<file path="src/rtl/ccd_capture.sv">
// ccd_capture: raw-Bayer capture front end feeding the imgproc input stream.
// Registers the sensor bus once, gates whole frames under start/stop control,
// and emits pixel data with column/row coordinates plus a captured-frame count.
module ccd_capture #(
  parameter int COLUMN_WIDTH = 1280,
  parameter int DATA_W       = 12
) (
  input  logic              iCLK,
  input  logic              iRST,
  input  logic [DATA_W-1:0] iDATA,
  input  logic              iFVAL,
  input  logic              iLVAL,
  input  logic              iSTART,
  input  logic              iEND,
  output logic [DATA_W-1:0] oDATA,
  output logic              oDVAL,
  output logic [15:0]       oX_Cont,
  output logic [15:0]       oY_Cont,
  output logic [31:0]       oFrame_Cont
);

  typedef enum logic [1:0] {
    STOPPED,
    WAIT_FRAME,
    IN_FRAME
  } state_e;

  localparam logic [15:0] LastCol = 16'(COLUMN_WIDTH - 1);

  logic              fvalIn_q;
  logic              lvalIn_q;
  logic [DATA_W-1:0] dataIn_q;
  logic              fvalDly_q;
  logic              run_q;
  state_e            state_q;
  logic [15:0]       xPtr_q;
  logic [15:0]       yPtr_q;
  logic [15:0]       xPtr_d;
  logic [15:0]       yPtr_d;
  logic [DATA_W-1:0] data_q;
  logic              dval_q;
  logic [15:0]       xOut_q;
  logic [15:0]       yOut_q;
  logic [31:0]       frameCnt_q;

  logic frameRise;
  logic frameFall;
  logic pixelValid;

  assign frameRise  = fvalIn_q & ~fvalDly_q;
  assign frameFall  = ~fvalIn_q & fvalDly_q;
  assign pixelValid = (state_q == IN_FRAME) & fvalIn_q & lvalIn_q;

  // Single register stage on the sensor pins plus a frame-valid delay for edges.
  always_ff @(posedge iCLK or negedge iRST) begin
    if (!iRST) begin
      fvalIn_q  <= 1'b0;
      lvalIn_q  <= 1'b0;
      dataIn_q  <= '0;
      fvalDly_q <= 1'b0;
    end else begin
      fvalIn_q  <= iFVAL;
      lvalIn_q  <= iLVAL;
      dataIn_q  <= iDATA;
      fvalDly_q <= fvalIn_q;
    end
  end

  // Run latch: stop has priority over start when both arrive together.
  always_ff @(posedge iCLK or negedge iRST) begin
    if (!iRST) begin
      run_q <= 1'b0;
    end else if (iEND) begin
      run_q <= 1'b0;
    end else if (iSTART) begin
      run_q <= 1'b1;
    end
  end

  // Next pixel position: wrap on full rows, recover on short lines, clear at frame end.
  always_comb begin
    xPtr_d = xPtr_q;
    yPtr_d = yPtr_q;
    if (state_q == IN_FRAME) begin
      if (frameFall) begin
        xPtr_d = '0;
        yPtr_d = '0;
      end else if (pixelValid) begin
        if (xPtr_q == LastCol) begin
          xPtr_d = '0;
          yPtr_d = yPtr_q + 16'd1;
        end else begin
          xPtr_d = xPtr_q + 16'd1;
        end
      end else if (!lvalIn_q && (xPtr_q != 16'd0)) begin
        xPtr_d = '0;
        yPtr_d = yPtr_q + 16'd1;
      end
    end
  end

  // Frame-gating FSM with registered pixel, coordinate and frame-count outputs.
  always_ff @(posedge iCLK or negedge iRST) begin
    if (!iRST) begin
      state_q    <= STOPPED;
      xPtr_q     <= '0;
      yPtr_q     <= '0;
      data_q     <= '0;
      dval_q     <= 1'b0;
      xOut_q     <= '0;
      yOut_q     <= '0;
      frameCnt_q <= '0;
    end else begin
      xPtr_q <= xPtr_d;
      yPtr_q <= yPtr_d;
      data_q <= dataIn_q;
      dval_q <= pixelValid;
      if (pixelValid) begin
        xOut_q <= xPtr_q;
        yOut_q <= yPtr_q;
      end
      case (state_q)
        STOPPED: begin
          if (run_q) begin
            state_q <= WAIT_FRAME;
          end
        end
        WAIT_FRAME: begin
          if (!run_q) begin
            state_q <= STOPPED;
          end else if (frameRise) begin
            state_q <= IN_FRAME;
          end
        end
        IN_FRAME: begin
          if (frameFall) begin
            frameCnt_q <= frameCnt_q + 32'd1;
            xOut_q     <= '0;
            yOut_q     <= '0;
            state_q    <= run_q ? WAIT_FRAME : STOPPED;
          end
        end
        default: state_q <= STOPPED;
      endcase
    end
  end

  assign oDATA       = data_q;
  assign oDVAL       = dval_q;
  assign oX_Cont     = xOut_q;
  assign oY_Cont     = yOut_q;
  assign oFrame_Cont = frameCnt_q;

endmodule

</file>
<file path="config.mk">
export PLATFORM = asap7
export DESIGN_NAME = ccd_capture
export DESIGN_NICKNAME = d
export VERILOG_FILES = /design/src/rtl/ccd_capture.sv
export SDC_FILE = /design/constraint.sdc
export NUM_CORES = 1
export LEC_CHECK = 0
export ABC_AREA = 1
export BUFFER_PORTS_ARGS = -buffer_cell BUFx2_ASAP7_75t_R
export CAP_MARGIN = 0
export CELL_PAD_IN_SITES_DETAIL_PLACEMENT = 0
export CELL_PAD_IN_SITES_GLOBAL_PLACEMENT = 1
export CORE_AREA = 2.5 2.5 18.4 18.6
export CORNER = TC
export CTS_CLUSTER_SIZE = 40
export DETAILED_ROUTE_END_ITERATION = 7
export DIE_AREA = 0 0 20.9 21.1
export PLACE_DENSITY = 0.79
export REMOVE_ABC_BUFFERS = 1
export SLEW_MARGIN = 10
export SYNTH_ARGS = -nofsm -noshare
export SYNTH_HDL_FRONTEND = slang
export SYNTH_SLANG_ARGS = --single-unit
</file>
<file path="constraint.sdc">
# times in ps, capacitances in fF
create_clock -name iCLK -period 445 [get_ports iCLK]
set_input_delay 22.25 -clock iCLK [delete_from_list [all_inputs] [get_ports iCLK]]
set_output_delay 22.25 -clock iCLK [all_outputs]
set_load 0.5 [all_outputs]
</file>
* Yosys cells after proc, flatten, opt, wreduce, memory -nomap -nowiden
Cells that the tools add are included.
** Storage, ports and cells
- Register bits after elaboration :: 127
- Bits of input ports :: 18
- Output and inout bits :: 77
- Word-level logic and storage cells :: 61
** Cells by class
- Add/subtract/negate cells :: 3
- Equal/unequal tests :: 7
- Multiplexer cells :: 22
- Bitwise operators :: 6
- Reductions and logical operators :: 10
** Operator list (count)
- 2-to-1 mux 16 bit :: 14
- adder 16 x 1 -> 16 bit (second input constant) :: 2
- adder 32 x 1 -> 32 bit (second input constant) :: 1
- == test 16 x 11 -> 1 bit (second input constant) :: 1
- nonzero test 16 bit :: 1
- 2-to-1 mux 2 bit :: 4
- case mux 2 bit (3 select lines) :: 1
- AND reduction 3 bit :: 2
- bitwise AND 1 bit :: 4
- inequality test 2 bit (second input constant) :: 2
- AND reduction 2 bit :: 2
- 2-to-1 mux 1 bit :: 3
- inequality test 3 x 2 -> 1 bit (second input constant) :: 1
- inequality test 3 bit (second input constant) :: 1
- nonzero test 3 bit :: 1
- == test 2 x 1 -> 1 bit (second input constant) :: 1
- == test 2 bit (second input constant) :: 1
- zero test 2 bit :: 1
- NOT 1 bit :: 2
- nonzero test 2 bit :: 1
- logical AND 1 bit :: 1
- zero test 1 bit :: 1

* Depth between registers and ports, before layout
- Word-level depth :: 6
- Depth in mapped cells :: 9
- Gate-level depth less buffers :: 8

* Least setup slack after synthesis
No wires, ideal clock.
- Kind :: register -> register
- Start :: register yPtr_q[1]
- End :: register yPtr_q[14]
- Library setup time :: 28.6 ps
- Arrival :: 259.8 ps
- Required time :: 416.4 ps
- Slack :: 156.6 ps
- Cell stages (with the launch flop) :: 10
- Buffers on the path :: 1
- Clock period less this slack :: 288.4 ps
- Cells stage by stage :: DFFASRHQNx1 > NOR2x1 > NAND2x1 > NOR2x2 > AND3x1 > BUFx3 > NAND2x1 > AND2x2 > NAND2x1 > OAI21x1
** Between the ends
- Word-level cells in the longest chain between the ends :: 4
- Elaborated cells on any way between the ends :: 5
- Classes of those cells :: 1 x add/sub; 4 x mux
** RTL lines
- from (decl) :: RTL line 37 : logic [15:0] yPtr_q;
- from (signal assigned) :: RTL line 115 : yPtr_q <= yPtr_d;
- adder 16 x 1 -> 16 bit * :: RTL line 91, 97
- 2-to-1 mux 16 bit, on equally long branches :: RTL line 95, 89
- 2-to-1 mux 16 bit * :: RTL line 88 : end else if (pixelValid) begin
- 2-to-1 mux 16 bit * :: RTL line 85 : if (frameFall) begin
Mark *: on every way between the ends. The rest lies on a longest branch, timed or not. The select of a mux whose other input is x is not followed.
A chain may end at the register's enable or synchronous reset.

* Worst setup path after layout
- Start :: register state_q[0]
- End :: register yOut_q[6], in the netlist oY_Cont[6]
** Between the ends
- Word-level cells in the longest chain between the ends :: 6
** RTL lines
- from (decl) :: RTL line 35 : state_e state_q;
- from (signal assigned) :: RTL line 140 : state_q <= run_q ? WAIT_FRAME : STOPPED;
- == test 2 bit * :: RTL line 52, 122
- bitwise AND 1 bit (2 in a row) :: RTL line 52 : assign pixelValid = (state_q == IN_FRAME) & fvalIn_q & lvalIn_q;
- 2-to-1 mux 16 bit :: RTL line 118 : if (pixelValid) begin
- 2-to-1 mux 16 bit :: RTL line 136 : if (frameFall) begin
- 2-to-1 mux 16 bit * :: RTL line 122 : case (state_q)
- to (signal assigned) :: RTL line 120 : yOut_q <= yPtr_q;
- to (decl) :: RTL line 43 : logic [15:0] yOut_q;
Mark *: on every way between the ends. The rest lies on a longest branch, timed or not.

==> results.sh <==
export IMPL_setup_worst_path_end_class="flip-flop"
export IMPL_final_nets=996
export IMPL_synth_xor_area_share_pct=6.63
export IMPL_grt_pass1_wl_um=3230
export IMPL_drcViolationCount=0
export IMPL_die_h_um=21.1
export IMPL_mostFrequentLayoutCells="BUFx2, INVx1, DFFASRHQNx1, TIEHIx1, NOR2x1"
export IMPL_finalSetupTns_ps=0
export IMPL_p_leak_nw=90.5
export IMPL_netlist_instances=688
export IMPL_regToRegStartpoint="state_q[0]"
export IMPL_die_area_um2=441
export IMPL_ir_drop_uv=2390
export IMPL_io_pins=95
export IMPL_dr_total_vias=6667
export IMPL_rsz0062_at_grt="no"
export IMPL_diodes=0
export IMPL_ctsLongestPathBuffers=2
export IMPL_clock_sinks=127
export IMPL_worstHoldPathType="in -> reg"
export IMPL_worst_setup_path_start_kind="flip-flop"
export IMPL_postCtsSetupBuffers=0
export IMPL_synthDistinctLibCells=32
export IMPL_startpoint="state_q[0]"
export IMPL_fmax_mhz=2770
export IMPL_num_rows=58
export IMPL_initial_core_util_pct=40.0
export IMPL_slew_headroom_pct=47.0
export IMPL_path_clk_slew_ps=17
export IMPL_synth_area_um2=99.2
export IMPL_hold_start="iLVAL"
export IMPL_area_growth_pct=25.4
export IMPL_hpwl_um=1440
export IMPL_drv_cap=0
export IMPL_die_w_um=20.9
export IMPL_ys_warn_count=1
export IMPL_ys_seq_area_share_pct=48.5
export IMPL_clock_skew_final_ps=6.65
export IMPL_hold_buffers=66
export IMPL_worstReg2RegEnd="oY_Cont[6]"
export IMPL_grtUsageTotal_pct=5.64
export IMPL_crit_type="reg -> reg"
export IMPL_p_total_mw=0.958
export IMPL_grt_max_degree=69
export IMPL_synth_seq_cells=127
export IMPL_ant_nets=0
export IMPL_outcome="finished clean"
export IMPL_slew_violations=0
export IMPL_synth_compound_area_share_pct=16.6
export IMPL_rr_worst_depth=6
export IMPL_fp_coreArea_um2=248
export IMPL_power_density_mw_per_mm2=7710
export IMPL_htreeDepth=4
export IMPL_hold_depth=5
export IMPL_drtIter0Drc=157
export IMPL_grt_overflow_total=0
export IMPL_drive_gt1_share_pct=33.6
export IMPL_cts_buffers=17
export IMPL_via_per_inst=6.02
export IMPL_synthSimpleGateAreaFrac_pct=19.8
export IMPL_multi_input_area_um2=42.7
export IMPL_final_common_cell="BUFx2"
export IMPL_synth_adder_area_share_pct=0
export IMPL_cts_root_buf="BUFx4"
export IMPL_port_buffers=94
export IMPL_cp_arrival_ps=426
export IMPL_final_hold_viol_count=0
export IMPL_worst_ep_required_time_ps=510
export IMPL_finalCritPeriodShare_pct=81.2
export IMPL_grt_pass1_vias=6171
export IMPL_fill_cells=1315
export IMPL_synth_avg_cell_area_um2=0.144
export IMPL_synth_comb_area_leader="simple AND/OR/NAND/NOR gates"
export IMPL_tightest_slew_ps=170
export IMPL_seq_area_um2=48.1
export IMPL_cts_tree="done"
export IMPL_clk_latency_ps=86
export IMPL_holdPathEnd="lvalIn_q"
export IMPL_routed_wl_um=2040
export IMPL_period_minus_slack_ps=362
export IMPL_gp_congestion=0.534
export IMPL_worstPathMaxFanout=46
export IMPL_reg2reg_slack_ps=83
export IMPL_setup_viol=0
export IMPL_detail_route_wl_per_cell_um=1.84
export IMPL_firstDrtPassIters=3
-- layer usage --
metal / global-route usage, % / routed length (um) / vias to the layer above / share of wire [%]
M7: 0 / 0 / - / 0
M6: 0 / 0 / 0 / 0
M5: 1.66 / 70 / 0 / 3.4
M4: 2.30 / 186 / 83 / 9.1
M3: 11.0 / 977 / 304 / 48
M2: 12.6 / 803 / 3677 / 39
M1: - / - / 2603 / -
-- cell families after synthesis --
kind of cell / after synthesis
buffers and inverters: 166
AO/OA/AOI/OAI: 152
other: 1
AND/OR/NAND/NOR: 201
flip-flops: 127
XOR/XNOR: 41
-- how the worst max path moves through the flow --
| stage | endpoint | slack [ps] | cells past startpoint |
|---|---|---|---|
| floorplan | xPtr_q[8] | 30 | 6 |
| global placement | oX_Cont[9] | 102 | 6 |
| detailed placement | oX_Cont[7] | 96 | 6 |
| CTS | oX_Cont[7] | 92 | 6 |
| global route | oX_Cont[7] | 63 | 6 |
| finish | oY_Cont[6] | 83 | 6 |
-- registers in the layout, summed over array words and instances, names as in the netlist --
name / cells
oDVAL: 1
yPtr_q: 16
oDATA: 12
lvalIn_q: 1
xPtr_q: 16
dataIn_q: 12
run_q: 1
state_q: 2
oX_Cont: 16
fvalDly_q: 1
fvalIn_q: 1
oFrame_Cont: 32
oY_Cont: 16
-- synth_stat cells --
cell,count,area (um^2)
AND2x2,14,1.22
AND2x4,3,0.437
AND3x1,36,3.15
AND3x4,1,0.204
AND4x1,7,0.714
AO21x1,22,1.92
AO22x2,8,1.17
AO32x1,2,0.233
AOI21x1,14,1.63
BUFx2,15,1.09
BUFx3,3,0.262
BUFx6f,3,0.437
DFFASRHQNx1,127,48.1
INVx1,141,6.17
INVx2,2,0.117
INVx3,1,0.0729
INVx4,1,0.0875
NAND2x1,44,3.85
NAND2x2,1,0.146
NAND3x1,15,2.41
NOR2x1,68,5.95
NOR2x2,3,0.437
NOR3x1,5,0.802
OA211x2,1,0.117
OA21x2,59,6.02
OAI21x1,45,5.25
OAI22x1,1,0.146
OR3x1,3,0.262
OR4x1,1,0.102
TIEHIx1,1,0.0437
XNOR2x2,1,0.160
XOR2x2,40,6.42
-- report_power, final --
part           internal, mW  switching [mW]  total [mW]
clock network         0.187           0.168       0.354
registers             0.316          0.0301       0.346
logic                 0.143           0.115       0.258
total                 0.646           0.312       0.958
-- stage by stage --
| step | setup slack (ps) | hold WS [ps] | util, % | cells | cell area, um^2 |
|---|---|---|---|---|---|
| after detailed placement | 96.4 | 27.8 | 45.9 | 1008 | 114 |
| final | 83.4 | 4.98 | 50.2 | 1107 | 124 |
| after global routing | 62.8 | 0.795 | 50.2 | 1107 | 124 |
| after floorplan | 29.9 | 1.09 | - | 793 | 103 |
| after CTS | 92.1 | 0.251 | 50.2 | 1106 | 124 |
| after global placement | 102 | 27.7 | 45.9 | 1008 | 114 |
-- critical path, cell delays in order, from the launching register on --
cell and delay, ps:
DFFASRHQNx1 61, INVx1 18, NOR2x1 43, AND2x4 63, INVx1 33, BUFx3 52, OA21x2 39
-- area by class of cell --
| cell class | count | share of cell area (%) |
|---|---|---|
| clock inverters | 14 | 1.71 |
| flip-flops and latches | 127 | 38.7 |
| well taps | 116 | 2.72 |
| inverters | 145 | 5.18 |
| clock buffers | 18 | 2.87 |
| repair buffers | 166 | 9.94 |
| multi-input cells | 394 | 34.4 |
| tie cells | 127 | 4.47 |
(Power assumes the default switching activity.)
